$ cat config.mk
export PLATFORM = ihp-sg13g2
export DESIGN_NAME = three_input_gate_sweeper_flat
export DESIGN_NICKNAME = d
export VERILOG_FILES = /design/src/rtl/three_input_gate_sweeper_if.sv /design/src/rtl/three_input_gate_sweeper.sv /design/src/flat_wrapper.sv
export SDC_FILE = /design/constraint.sdc
export NUM_CORES = 1
export LEC_CHECK = 0
export BUFFER_PORTS_ARGS = -buffer_cell sg13g2_buf_2
export CELL_PAD_IN_SITES_DETAIL_PLACEMENT = 1
export CELL_PAD_IN_SITES_GLOBAL_PLACEMENT = 2
export CORE_MARGIN = 20
export CORE_UTILIZATION = 37
export CTS_CLUSTER_DIAMETER = 60
export DETAILED_ROUTE_END_ITERATION = 12
export HOLD_SLACK_MARGIN = 0.12
export PLACE_DENSITY = 0.93
export SYNTH_ARGS = -nofsm -noshare
export SYNTH_HDL_FRONTEND = slang
export SYNTH_SLANG_ARGS = --single-unit
$ cat constraint.sdc
create_clock -name i_clk -period 1.2 [get_ports i_clk]
set_input_delay 0.24 -clock i_clk [delete_from_list [all_inputs] [get_ports i_clk]]
set_output_delay 0.24 -clock i_clk [all_outputs]
set_load 0.1 [all_outputs]
$ cat src/rtl/three_input_gate_sweeper_if.sv
// Bus bundle between the gate sweeper and its environment (gate stage
// plus whoever requests sweeps and reads back the captured table).
// slave  : the sweeper itself
// master : the environment (start requester, gate feedback, table reader)
interface three_input_gate_sweeper_if;
    logic        i_start;
    logic        i_f;
    logic        o_a;
    logic        o_b;
    logic        o_c;
    logic [1:0]  o_code;
    logic        o_busy;
    logic        o_done;
    logic [31:0] o_table;
    logic        o_table_valid;
    logic [3:0]  o_mismatch;

    modport slave (
        input  i_start, i_f,
        output o_a, o_b, o_c, o_code, o_busy, o_done,
               o_table, o_table_valid, o_mismatch
    );

    modport master (
        output i_start, i_f,
        input  o_a, o_b, o_c, o_code, o_busy, o_done,
               o_table, o_table_valid, o_mismatch
    );
endinterface

$ cat src/rtl/three_input_gate_sweeper.sv
// Three-input gate sweeper: walks every enabled function code and every
// a/b/c combination, holds each vector SETTLE_CYCLES+1 cycles, samples the
// gate output on the last held cycle and assembles a 32-bit truth table
// (bit index = code*8 + {a,b,c}).
// Optional golden compare: define THREE_INPUT_GATE_SWEEPER_CHECK_EN to build
// the per-code mismatch flags; otherwise o_mismatch is tied to zero.
module three_input_gate_sweeper #(
    parameter int unsigned SETTLE_CYCLES = 1,
    parameter logic [3:0]  CODE_MASK     = 4'b1111
) (
    input  logic                          i_clk,
    input  logic                          i_rst,
    three_input_gate_sweeper_if.slave     bus
);

    typedef enum logic [1:0] {
        ST_IDLE = 2'd0,
        ST_RUN  = 2'd1,
        ST_DONE = 2'd2
    } state_t;

    localparam logic [31:0] GOLDEN = 32'h69017F96;
    localparam logic [3:0]  SETTLE = SETTLE_CYCLES[3:0];

    // Returns {found, code}: lowest enabled code that is >= from.
    function automatic logic [2:0] next_enabled(input logic [2:0] from);
        logic [2:0] r;
        r = 3'b000;
        for (int k = 3; k >= 0; k--) begin
            if ((k >= int'(from)) && CODE_MASK[k]) begin
                r = {1'b1, k[1:0]};
            end
        end
        return r;
    endfunction

    localparam logic [2:0] FIRST_SEL  = next_enabled(3'd0);
    localparam logic [1:0] FIRST_CODE = FIRST_SEL[1:0];
    localparam logic       MASK_EMPTY = (CODE_MASK == 4'b0000);

    state_t      state_q, state_d;
    logic [1:0]  code_q, code_d;
    logic [2:0]  abc_q, abc_d;
    logic [3:0]  cnt_q, cnt_d;
    logic [31:0] table_q, table_d;
    logic        valid_q, valid_d;
    logic [2:0]  nxt_sel;
    logic        start_accept;

    assign nxt_sel      = next_enabled({1'b0, code_q} + 3'd1);
    assign start_accept = (state_q == ST_IDLE) && bus.i_start;

    // State and datapath registers; reset aborts any sweep without a done pulse.
    always_ff @(posedge i_clk) begin
        if (i_rst) begin
            state_q <= ST_IDLE;
            code_q  <= 2'd0;
            abc_q   <= 3'd0;
            cnt_q   <= 4'd0;
            table_q <= 32'd0;
            valid_q <= 1'b0;
        end else begin
            state_q <= state_d;
            code_q  <= code_d;
            abc_q   <= abc_d;
            cnt_q   <= cnt_d;
            table_q <= table_d;
            valid_q <= valid_d;
        end
    end

    // Next-state logic: settle counting, sampling, vector and code advance.
    always_comb begin
        state_d = state_q;
        code_d  = code_q;
        abc_d   = abc_q;
        cnt_d   = cnt_q;
        table_d = table_q;
        valid_d = valid_q;
        case (state_q)
            ST_IDLE: begin
                if (start_accept) begin
                    table_d = 32'd0;
                    valid_d = 1'b0;
                    cnt_d   = 4'd0;
                    abc_d   = 3'd0;
                    code_d  = FIRST_CODE;
                    state_d = MASK_EMPTY ? ST_DONE : ST_RUN;
                end
            end
            ST_RUN: begin
                if (cnt_q != SETTLE) begin
                    cnt_d = cnt_q + 4'd1;
                end else begin
                    // Last held cycle of this vector: capture the gate output.
                    table_d[{code_q, abc_q}] = bus.i_f;
                    cnt_d = 4'd0;
                    if (abc_q != 3'b111) begin
                        abc_d = abc_q + 3'd1;
                    end else if (nxt_sel[2]) begin
                        code_d = nxt_sel[1:0];
                        abc_d  = 3'd0;
                    end else begin
                        // Final vector stays on the outputs.
                        state_d = ST_DONE;
                    end
                end
            end
            ST_DONE: begin
                // Valid rises as the sweeper returns to IDLE, so a held start
                // sees it for exactly the one IDLE cycle between sweeps.
                valid_d = 1'b1;
                state_d = ST_IDLE;
            end
            default: begin
                state_d = ST_IDLE;
            end
        endcase
    end

    assign bus.o_a           = abc_q[2];
    assign bus.o_b           = abc_q[1];
    assign bus.o_c           = abc_q[0];
    assign bus.o_code        = code_q;
    assign bus.o_busy        = (state_q == ST_RUN);
    assign bus.o_done        = (state_q == ST_DONE);
    assign bus.o_table       = table_q;
    assign bus.o_table_valid = valid_q;

`ifdef THREE_INPUT_GATE_SWEEPER_CHECK_EN
    logic [3:0] mism_calc;
    logic [3:0] mismatch_q;
    genvar gi;

    for (gi = 0; gi < 4; gi++) begin : g_cmp
        assign mism_calc[gi] = CODE_MASK[gi] && (table_q[8*gi +: 8] != GOLDEN[8*gi +: 8]);
    end

    // Golden-compare flags: cleared on accepted start, captured in the DONE cycle.
    always_ff @(posedge i_clk) begin
        if (i_rst) begin
            mismatch_q <= 4'b0000;
        end else if (start_accept) begin
            mismatch_q <= 4'b0000;
        end else if (state_q == ST_DONE) begin
            mismatch_q <= mism_calc;
        end
    end

    assign bus.o_mismatch = mismatch_q;
`else
    assign bus.o_mismatch = 4'b0000;
`endif

endmodule

$ cat src/flat_wrapper.sv
// flat-port wrapper written by rule: the top's interface ports become plain ports
module three_input_gate_sweeper_flat 
#(
    parameter int unsigned SETTLE_CYCLES = 1,
    parameter logic [3:0]  CODE_MASK     = 4'b1111
)
  (i_clk, i_rst, bus_i_start, bus_i_f, bus_o_a, bus_o_b, bus_o_c, bus_o_code, bus_o_busy, bus_o_done, bus_o_table, bus_o_table_valid, bus_o_mismatch);
  three_input_gate_sweeper_if bus_i ();
  input  logic i_clk;
  input  logic i_rst;
  input wire logic [$bits(bus_i.i_start)-1:0] bus_i_start;
  input wire logic [$bits(bus_i.i_f)-1:0] bus_i_f;
  output wire logic [$bits(bus_i.o_a)-1:0] bus_o_a;
  output wire logic [$bits(bus_i.o_b)-1:0] bus_o_b;
  output wire logic [$bits(bus_i.o_c)-1:0] bus_o_c;
  output wire logic [$bits(bus_i.o_code)-1:0] bus_o_code;
  output wire logic [$bits(bus_i.o_busy)-1:0] bus_o_busy;
  output wire logic [$bits(bus_i.o_done)-1:0] bus_o_done;
  output wire logic [$bits(bus_i.o_table)-1:0] bus_o_table;
  output wire logic [$bits(bus_i.o_table_valid)-1:0] bus_o_table_valid;
  output wire logic [$bits(bus_i.o_mismatch)-1:0] bus_o_mismatch;
  assign bus_i.i_start = bus_i_start;
  assign bus_i.i_f = bus_i_f;
  assign bus_o_a = bus_i.o_a;
  assign bus_o_b = bus_i.o_b;
  assign bus_o_c = bus_i.o_c;
  assign bus_o_code = bus_i.o_code;
  assign bus_o_busy = bus_i.o_busy;
  assign bus_o_done = bus_i.o_done;
  assign bus_o_table = bus_i.o_table;
  assign bus_o_table_valid = bus_i.o_table_valid;
  assign bus_o_mismatch = bus_i.o_mismatch;
  three_input_gate_sweeper #(.SETTLE_CYCLES(SETTLE_CYCLES), .CODE_MASK(CODE_MASK)) u_core (.i_clk(i_clk), .i_rst(i_rst), .bus(bus_i));
endmodule
==> results by group, run 1 <==
Logic synthesis
  – Post-synthesis mux area share: 0%
  – Xor and xnor area share after synthesis: 0%
  – Post-synthesis compound-gate area fraction: 24.2%
  – Top_reg_cell synth: dfrbpq_1
  – Largest family of logic cells by synthesized area: compound AO/OA/AOI/OAI gates
  – Top-area cell type share of the netlist area: roughly 47%
  – Synth cell types: 31
  – Simple-Gate Fraction of Synth Area: about a fifth
  – YS warnings: 1
  – Cell accounting for the most synthesized area: dfrbpq_1
  – Synthesized cell area: about 4600 µm²
  – Synth Area per Inst: 15.9 µm²
  – Post-synthesis register bit count: 44
  – Cell count after synthesis: around 290
  – Ranking of synthesized cells by area: dfrbpq_1, o21ai_1, a21o_1
  – Post-synthesis sequential area ratio: about 47%

Placement
  – Routability congestion estimate: about 0.49
  – DP HPWL: between 8000 and 9000 µm
  – IO buf count: between 40 and 50

Die
  – Chip width: between 150 and 200 µm
  – Die area: 22800 µm²
  – Initial core utilization: between 30% and 40%
  – I/O Pins: 48
  – Well Taps: 0
  – Core ar.: 11700 µm²
  – Chip height: 151 µm
  – Row count: 28

Worst setup path
  – Crit-path max FO: 8
  – Critical Path RT: 1310 ps
  – Setup crit end kind: register
  – CP Launch Type: register
  – Critical path type: reg -> reg
  – Crit path DAT: 1260 ps

Route
  – DRC: 0
  – Routed length per placed instance: about 26 µm
  – Metal3 wire length: between 4000 and 5000 µm
  – Routed Antenna Nets: 0
  – DRT Pass-1 Iters: 4
  – Metal4 wire length: between 200 and 250 µm
  – Routed via count: about 2300
  – Drt initial violations: about 120
  – Final wirelength: 10800 µm
  – Routed vias/inst: 5.57
  – DRT Metal2 WL: between 5000 and 6000 µm

STA
  – Final setup fails: 0
  – Rel. slew slack: just under 90%
  – Worst slew pin tran: 302 ps
  – Max Clock Freq: just under 0.9 GHz
  – Final worst-path cycle share: 95.7%
  – Final Hold Fails: 0
  – Fin Setup TNS: 0 ps
  – Final slew viol count: 0
  – Max-fanout violation count: 0
  – Final Critical Period: roughly 1100 ps
  – Skew final: about 5.3 ps

Final layout
  – Share of cells above drive strength 1: 19.0%
  – Synth-to-Final Area Change: 21.1%
  – Filler cells: between 800 and 900
  – Most frequent cells in the layout: o21ai_1, buf_2, tiehi
  – Ant diodes: 0
  – Commonest non-fill, non-tap cell in the layout: o21ai_1
  – Fin nets: around 410

Clocking
  – CTS Buffer Depth: 2
  – Clock root buffer: buf_4
  – CTS HTree Levels: 3
  – Clock Latency Late Sink: 230 ps
  – TritonCTS clock tree: done
  – Total CTS buffers: 9
  – CTS sink cnt: 44
  – Clock Pin Slew Worst Setup and Hold Paths: ~50 ps

Power and ir drop
  – Total power: just under 3 mW
  – Leakage: approximately 370 nW
  – Pwr Density: approximately 530 nW/µm²
  – Peak supply drop: 5.12 mV

Run status
  – Outcome: finished, final reports clean

Global routing
  – Vias in the first global route: ~2400
  – First-pass GRT wire length: between 15000 and 20000 µm
  – Remaining Overflow, GRT: 0
  – Total track usage: ~6.5%
  – Initial antenna violation count: 0
  – Largest net degree at the start of global routing: 9

Hold path
  – Worst hold path class: in -> reg

Run
  – Max-Cap Viols: 0
[synth_stat cells (2+ instances only)]
| library cell | number |
|---|---|
| nand2_2 | 2 |
| dfrbpq_1 | 44 |
| a21o_1 | 31 |
| nand2b_1 | 38 |
| nand3b_1 | 2 |
| o21ai_1 | 64 |
| nor4_1 | 2 |
| buf_8 | 5 |
| nand2_1 | 10 |
| nor3_1 | 8 |
| a22oi_1 | 3 |
| or2_1 | 3 |
| buf_2 | 4 |
| nor2_1 | 13 |
| nor2b_1 | 7 |
| nand4_1 | 3 |
| and2_1 | 3 |
| buf_1 | 16 |
| nand3_1 | 7 |
| a21oi_1 | 9 |
| inv_1 | 3 |
[stage by stage]
step                      util [%]  setup WS (ps)  hold slack (ps)  instances  cell area [µm²]
after floorplan                  -          -8.13              320        333             4900
after global placement        44.9           5.44              294        386             5250
after detailed placement      44.9          -12.2              304        386             5250
after CTS                     46.4           10.8              184        402             5420
after global routing          47.2          -21.9              175        410             5510
final                         47.2           51.6              202        410             5510
[layer usage]
metal | global-route usage [%] | vias up | part of all wire (%)
Metal5 | 0 | - | 0
Metal3 | 10.2 | 29 | 43
Metal2 | 16.5 | 1042 | 55
Metal1 | - | 1211 | -
Metal4 | 0.185 | 0 | 1.9
[worst paths after layout]
check | start | endpoint | slack, ps | cells after the start
setup / recovery | u_core.cnt_q[2]$_SDFFE_PP0P_ | u_core.bus.o_table[9]$_SDFFE_PP0P_ | 50 | 7
hold / removal | bus_i_f | u_core.bus.o_table[31]$_SDFFE_PP0P_ | 200 | 3
setup reg to reg | u_core.cnt_q[2]$_SDFFE_PP0P_ | u_core.bus.o_table[9]$_SDFFE_PP0P_ | 50 | 7
hold reg to reg | u_core.bus.o_table_valid$_SDFFE_PP0P_ | u_core.bus.o_table_valid$_SDFFE_PP0P_ | 310 | 2
[flip-flops by register name (all words and copies together) (netlist names)]
name and cells:
u_core.state_q 2, u_core.cnt_q 4, u_core.bus.o_code 2, u_core.abc_q 3, u_core.bus.o_table 32, u_core.bus.o_table_valid 1
[cell families (layout without fill, tap and decap cells)]
| group | Yosys count | count (layout) |
|---|---|---|
| AOI/OAI and AO/OA | 108 | 108 |
| other | 2 | 48 |
| and+or+nand+nor | 102 | 102 |
| DFF | 44 | 44 |
| buffers and inverters | 31 | 108 |
[final cells by class]
class,count,area (µm²),area share [%]
tie,48,348,6.32
inverter,5,45.4,0.823
clock buffer,12,152,2.76
multi-input combinational,210,2030,36.8
sequential,44,2170,39.3
clock inverter,4,21.8,0.395
timing repair buffer,87,749,13.6
[power by group]
group	total (mW)	switching (mW)	internal (mW)
Sequential	2.00	0.0102	1.99
Clock	0.690	0.375	0.315
Combinational	0.242	0.171	0.0710
[critical path, stage by stage (launching register included)]
cell      delay (ps)
dfrbpq_1         220
nor2_2           120
buf_1            100
nand3_1          120
nand2_2          130
buf_2            160
a21o_1           120
o21ai_1           60
[repair_timing]
action,CTS,global route
hold buffers,0,0
gates resized for setup,1,9
setup endpoints to repair,1,34
setup buffers,0,8
pin swaps,0,4
Note: power is estimated with default switching activity, not from simulation.
==> run 2: changes to the inputs <==
--- a/config.mk
+++ b/config.mk
@@ -12,8 +12,10 @@
 export CORE_UTILIZATION = 37
 export CTS_CLUSTER_DIAMETER = 60
 export DETAILED_ROUTE_END_ITERATION = 12
+export GPL_ROUTABILITY_DRIVEN = 1
 export HOLD_SLACK_MARGIN = 0.12
 export PLACE_DENSITY = 0.93
+export REMOVE_ABC_BUFFERS = 1
 export SYNTH_ARGS = -nofsm -noshare
 export SYNTH_HDL_FRONTEND = slang
 export SYNTH_SLANG_ARGS = --single-unit
==> results by group, run 2 (same netlist as run 1, synthesis figures left out) <==
Run status
  – Outcome: finished, final reports clean

STA
  – Skew final: approximately 9.4 ps
  – Final Critical Period: 1120 ps
  – Max-fanout violation count: 0
  – Final setup fails: 0
  – Final worst slack: 83.7 ps
  – Final slew viol count: 0
  – Fin Setup TNS: 0 ps
  – Rel. slew slack: 88.9%
  – Final worst-path cycle share: ~93%
  – Max Clock Freq: between 0.8 and 0.9 GHz
  – Worst slew pin tran: about 280 ps
  – Final Hold Fails: 0

Hold path
  – Worst hold path class: in -> reg

Die
  – I/O Pins: 48
  – Well Taps: 0
  – Row count: 28
  – Chip width: approximately 150 µm
  – Core ar.: 11700 µm²
  – Initial core utilization: approximately two fifths
  – Chip height: roughly 150 µm
  – Die area: roughly 23000 µm²

Route
  – Routed Antenna Nets: 0
  – Routed vias/inst: 5.58
  – Final wirelength: between 10000 and 15000 µm
  – DRC: 0
  – Routed length per placed instance: 25.0 µm
  – Drt initial violations: 98
  – Routed via count: roughly 2300
  – DRT Pass-1 Iters: 4

Worst setup path
  – Crit path DAT: between 1000 and 1500 ps
  – Max incr delay on CP: between 200 and 250 ps
  – CP Launch Type: register
  – CP most frequent cell: o21ai_1
  – Critical Path RT: about 1300 ps
  – Crit-path max FO: 6
  – CP cell instances: nor2b_1 -> nand2b_1 -> o21ai_1 -> a21o_1 -> o21ai_1
  – Slowest-stage cell, CP: dfrbpq_1
  – Critical path type: reg -> reg
  – Setup crit end kind: register

Final layout
  – Synth-to-Final Area Change: 22.4%
  – Filler cells: around 850
  – Max reg flops: 32
  – Most frequent cells in the layout: o21ai_1, buf_2, tiehi
  – Fin nets: 412
  – Ant diodes: 0
  – Commonest non-fill, non-tap cell in the layout: o21ai_1
  – Share of cells above drive strength 1: between 10% and 20%

Power and ir drop
  – Leakage: 363 nW
  – Total power: 2.89 mW
  – Pwr Density: roughly 520 nW/µm²
  – Peak supply drop: between 4 and 5 mV

Clocking
  – CTS Buffer Depth: 2
  – CTS Hold Bufs: 0
  – Clock Latency Late Sink: ~230 ps
  – CTS sink cnt: 44
  – CTS HTree Levels: 3
  – TritonCTS clock tree: done
  – Clock Pin Slew Worst Setup and Hold Paths: about 50 ps
  – Clock root buffer: buf_4
  – Total CTS buffers: 9

Global routing
  – Largest net degree at the start of global routing: 9
  – First-pass GRT wire length: roughly 16000 µm
  – Vias in the first global route: 2421
  – Remaining Overflow, GRT: 0
  – Initial antenna violation count: 0
  – Total track usage: just over 6%

Placement
  – Pre-CTS setup slack: -15.2 ps
  – DP HPWL: between 7000 and 8000 µm
  – IO buf count: between 40 and 50
  – Routability congestion estimate: roughly 0.50

Run
  – Max-Cap Viols: 0
[run 2: cell count changes in the layout (fill, tap and decap cells not counted), moves of 3 or more]
cell,delta
dfrbpq_1,+5
dfrbpq_2,-5
buf_1,-3
buf_8,+3
[run 2: worst max-delay path, delay by kind of cell, from the launching register on]
kind             cells  cell delay, ps
flip-flops           1             240
AND/OR/NAND/NOR      2             400
AO/OA/AOI/OAI        3             360
[run 2: layer usage]
metal   vias up  part of all wire [%]  global-route usage, %  wire length [µm]
Metal4        0                  0.88                      0                90
Metal2     1050                    55                   15.9              5670
Metal5        -                     0                      0                 0
Metal1     1216                     -                      -                 -
Metal3       20                    44                   9.76              4470
[run 2: per-stage QoR]
step / util [%] / std cells / hold WS, ps / area [µm²]
after floorplan: - / 307 / 293 / 4570
after global placement: 45.9 / 392 / 297 / 5360
after detailed placement: 45.9 / 392 / 299 / 5360
after CTS: 47.2 / 405 / 179 / 5510
after global routing: 47.7 / 410 / 162 / 5580
final: 47.7 / 410 / 198 / 5580
[run 2: final cells by class]
| class | count | area, µm² | share of cell area [%] |
|---|---|---|---|
| Multi-Input combinational cell | 210 | 2040 | 36.6 |
| Clock inverter | 4 | 21.8 | 0.390 |
| Inverter | 5 | 45.4 | 0.814 |
| Sequential cell | 44 | 2160 | 38.7 |
| Timing Repair Buffer | 90 | 831 | 14.9 |
| Clock buffer | 9 | 131 | 2.34 |
| Tie cell | 48 | 348 | 6.25 |
[run 2: worst paths after layout]
check        slack, ps  cells after the start                                     to                                  start
min reg2reg        310                      2  u_core.bus.o_table_valid$_SDFFE_PP0P_  u_core.bus.o_table_valid$_SDFFE_PP0P_
max                 80                      5     u_core.bus.o_table[8]$_SDFFE_PP0P_      u_core.bus.o_code[0]$_SDFFE_PP0P_
max reg2reg         80                      5     u_core.bus.o_table[8]$_SDFFE_PP0P_      u_core.bus.o_code[0]$_SDFFE_PP0P_
min                200                      3    u_core.bus.o_table[31]$_SDFFE_PP0P_                                bus_i_f
[run 2: report_power, final]
group	internal (mW)	total (mW)	switching [mW]
Sequential	1.99	2.00	0.0103
Combinational	0.0852	0.257	0.172
Clock	0.286	0.629	0.343
Total	2.36	2.89	0.526
[run 2: timing repair]
item                                    4_1_cts  5_1_grt
endpoints found under the setup margin        4       30
setup buffers                                 0        5
resized for setup                             1        7
pin swaps                                     0        2
gates cloned                                  0        0
==> run 3: changes to the inputs <==
--- a/config.mk
+++ b/config.mk
@@ -9,13 +9,12 @@
 export CELL_PAD_IN_SITES_DETAIL_PLACEMENT = 1
 export CELL_PAD_IN_SITES_GLOBAL_PLACEMENT = 2
 export CORE_MARGIN = 20
-export CORE_UTILIZATION = 37
+export CORE_UTILIZATION = 40
 export CTS_CLUSTER_DIAMETER = 60
 export DETAILED_ROUTE_END_ITERATION = 12
 export GPL_ROUTABILITY_DRIVEN = 1
 export HOLD_SLACK_MARGIN = 0.12
-export PLACE_DENSITY = 0.93
-export REMOVE_ABC_BUFFERS = 1
+export PLACE_DENSITY = 0.95
 export SYNTH_ARGS = -nofsm -noshare
 export SYNTH_HDL_FRONTEND = slang
 export SYNTH_SLANG_ARGS = --single-unit
==> constraint.sdc (replaced) <==
create_clock -name i_clk -period 1.4 [get_ports i_clk]
set_input_delay 0.28 -clock i_clk [delete_from_list [all_inputs] [get_ports i_clk]]
set_output_delay 0.28 -clock i_clk [all_outputs]
set_load 0.1 [all_outputs]
==> results by group, run 3 (same netlist as run 1, synthesis figures left out) <==
Die
  – Row count: 27
  – I/O Pins: 48
  – Die area: around 22000 µm²
  – Chip width: 147 µm
  – Well Taps: 0
  – Core ar.: roughly 11000 µm²
  – Initial core utilization: 42.1%
  – Chip height: about 150 µm

STA
  – Rel. slew slack: about nine tenths
  – Max-fanout violation count: 0
  – Max Clock Freq: 0.796 GHz
  – Final setup fails: 0
  – Final Critical Period: roughly 1300 ps
  – RSZ-0062 raised after global routing: no
  – Final worst-path cycle share: 89.7%
  – Final hold slack: 234 ps
  – Fin Setup TNS: 0 ps
  – Final Hold Fails: 0
  – Worst slew pin tran: 270 ps
  – Final slew viol count: 0
  – Skew final: about 7.5 ps
  – Final worst slack: 144 ps

Worst setup path
  – Critical path type: reg -> reg
  – Worst path depth: 6
  – Delay-heaviest family, CP: buffers and inverters
  – Crit-path max FO: 8
  – Crit path DAT: 1350 ps
  – CP most frequent cell: buf_1
  – Slowest-stage cell, CP: dfrbpq_1
  – CP Launch Type: register
  – Worst Path Buf+Inv: 3
  – Max incr delay on CP: around 250 ps
  – Reg2reg path depth: 6
  – Critical Path RT: around 1500 ps
  – FF-to-FF Start: u_core.state_q[0]$_SDFFE_PP0P_
  – Setup crit end kind: register
  – Critical Path Source: u_core.state_q[0]$_SDFFE_PP0P_
  – CP cell instances: buf_1 -> buf_1 -> buf_1 -> o21ai_1 -> a21o_1 -> o21ai_1

Clocking
  – Clock Latency Late Sink: 240 ps
  – CTS Buffer Depth: 2
  – Clock root buffer: buf_4
  – Post-CTS Setup Inserts: 0
  – CTS sink cnt: 44
  – Total CTS buffers: 9
  – Post_cts resized: 0
  – Clock Pin Slew Worst Setup and Hold Paths: 50 ps
  – TritonCTS clock tree: done
  – CTS Hold Bufs: 0
  – CTS HTree Levels: 3

Power and ir drop
  – Pwr Density: about 460 nW/µm²
  – Peak supply drop: 4.35 mV
  – Total power: 2.45 mW
  – Leakage: roughly 330 nW

Final layout
  – Max reg flops: 32
  – Fin nets: 393
  – Synth-to-Final Area Change: 16.9%
  – Commonest non-fill, non-tap cell in the layout: o21ai_1
  – Filler cells: 783
  – Finished Core Util: 49.2%
  – Share of cells above drive strength 1: between 10% and 20%
  – Most frequent cells in the layout: o21ai_1, buf_2, dfrbpq_1, tiehi, nand2b_1
  – Ant diodes: 0

Hold path
  – Hold Crit Start: bus_i_f
  – Worst hold path class: in -> reg
  – WHS Path Cells: 3

Run
  – Max-Cap Viols: 0

Global routing
  – Initial antenna violation count: 0
  – Total track usage: between 6 and 7%
  – Vias in the first global route: between 2000 and 2500
  – Largest net degree at the start of global routing: 9
  – Remaining Overflow, GRT: 0
  – First-pass GRT wire length: 15900 µm

Placement
  – Routability congestion estimate: between 0.4 and 0.5
  – Pre-CTS setup slack: roughly 120 ps
  – IO buf count: 43
  – DP HPWL: slightly below 8000 µm

Run status
  – Outcome: finished, final reports clean

Route
  – Final wirelength: about 10000 µm
  – Routed length per placed instance: ~26 µm
  – Drt initial violations: about 140
  – Routed via count: between 2000 and 2500
  – Routed Antenna Nets: 0
  – Routed vias/inst: 5.70
  – DRC: 0
  – DRT Pass-1 Iters: 4
run 3: worst reg2reg max path: stages (launching register included):
cell and delay (ps):
dfrbpq_1 250, buf_1 190, buf_1 210, buf_1 220, o21ai_1 80, a21o_1 130
o21ai_1 40
run 3: path summary, 6_finish.rpt:
check / end / slack (ps)
setup / recovery: u_core.bus.o_table[22]$_SDFFE_PP0P_ / 140
hold / removal: u_core.bus.o_table[31]$_SDFFE_PP0P_ / 230
setup reg to reg: u_core.bus.o_table[22]$_SDFFE_PP0P_ / 140
hold reg to reg: u_core.bus.o_table_valid$_SDFFE_PP0P_ / 310
run 3: where the power goes:
| group | internal, mW | switching, mW | total [mW] |
|---|---|---|---|
| sequential | 1.70 | 0.00780 | 1.71 |
| combinational | 0.0533 | 0.144 | 0.198 |
| clock | 0.245 | 0.296 | 0.541 |
| total | 2.00 | 0.448 | 2.45 |
run 3: metal layers:
| metal | global-route usage [%] | wire (µm) | up-vias |
|---|---|---|---|
| Metal5 | 0 | 0 | - |
| Metal2 | 17.1 | 5510 | 1008 |
| Metal3 | 10.3 | 4520 | 34 |
| Metal4 | 0 | 163 | 0 |
| Metal1 | - | - | 1186 |
run 3: layout make-up:
type                    instances  area, µm²  area share (%)
flip-flops and latches         44       2160            40.5
multi-input cells             210       2020            38.0
repair buffers                 71        597            11.2
tie cells                      48        348            6.55
clock buffers                   9        131            2.45
inverters                       5       45.4           0.852
clock inverters                 4       21.8           0.409
run 3: per-stage QoR:
step                      cells  area [µm²]
after detailed placement    378        5170
final                       391        5320
after floorplan             333        4890
after global routing        391        5320
after global placement      378        5170
after CTS                   391        5320
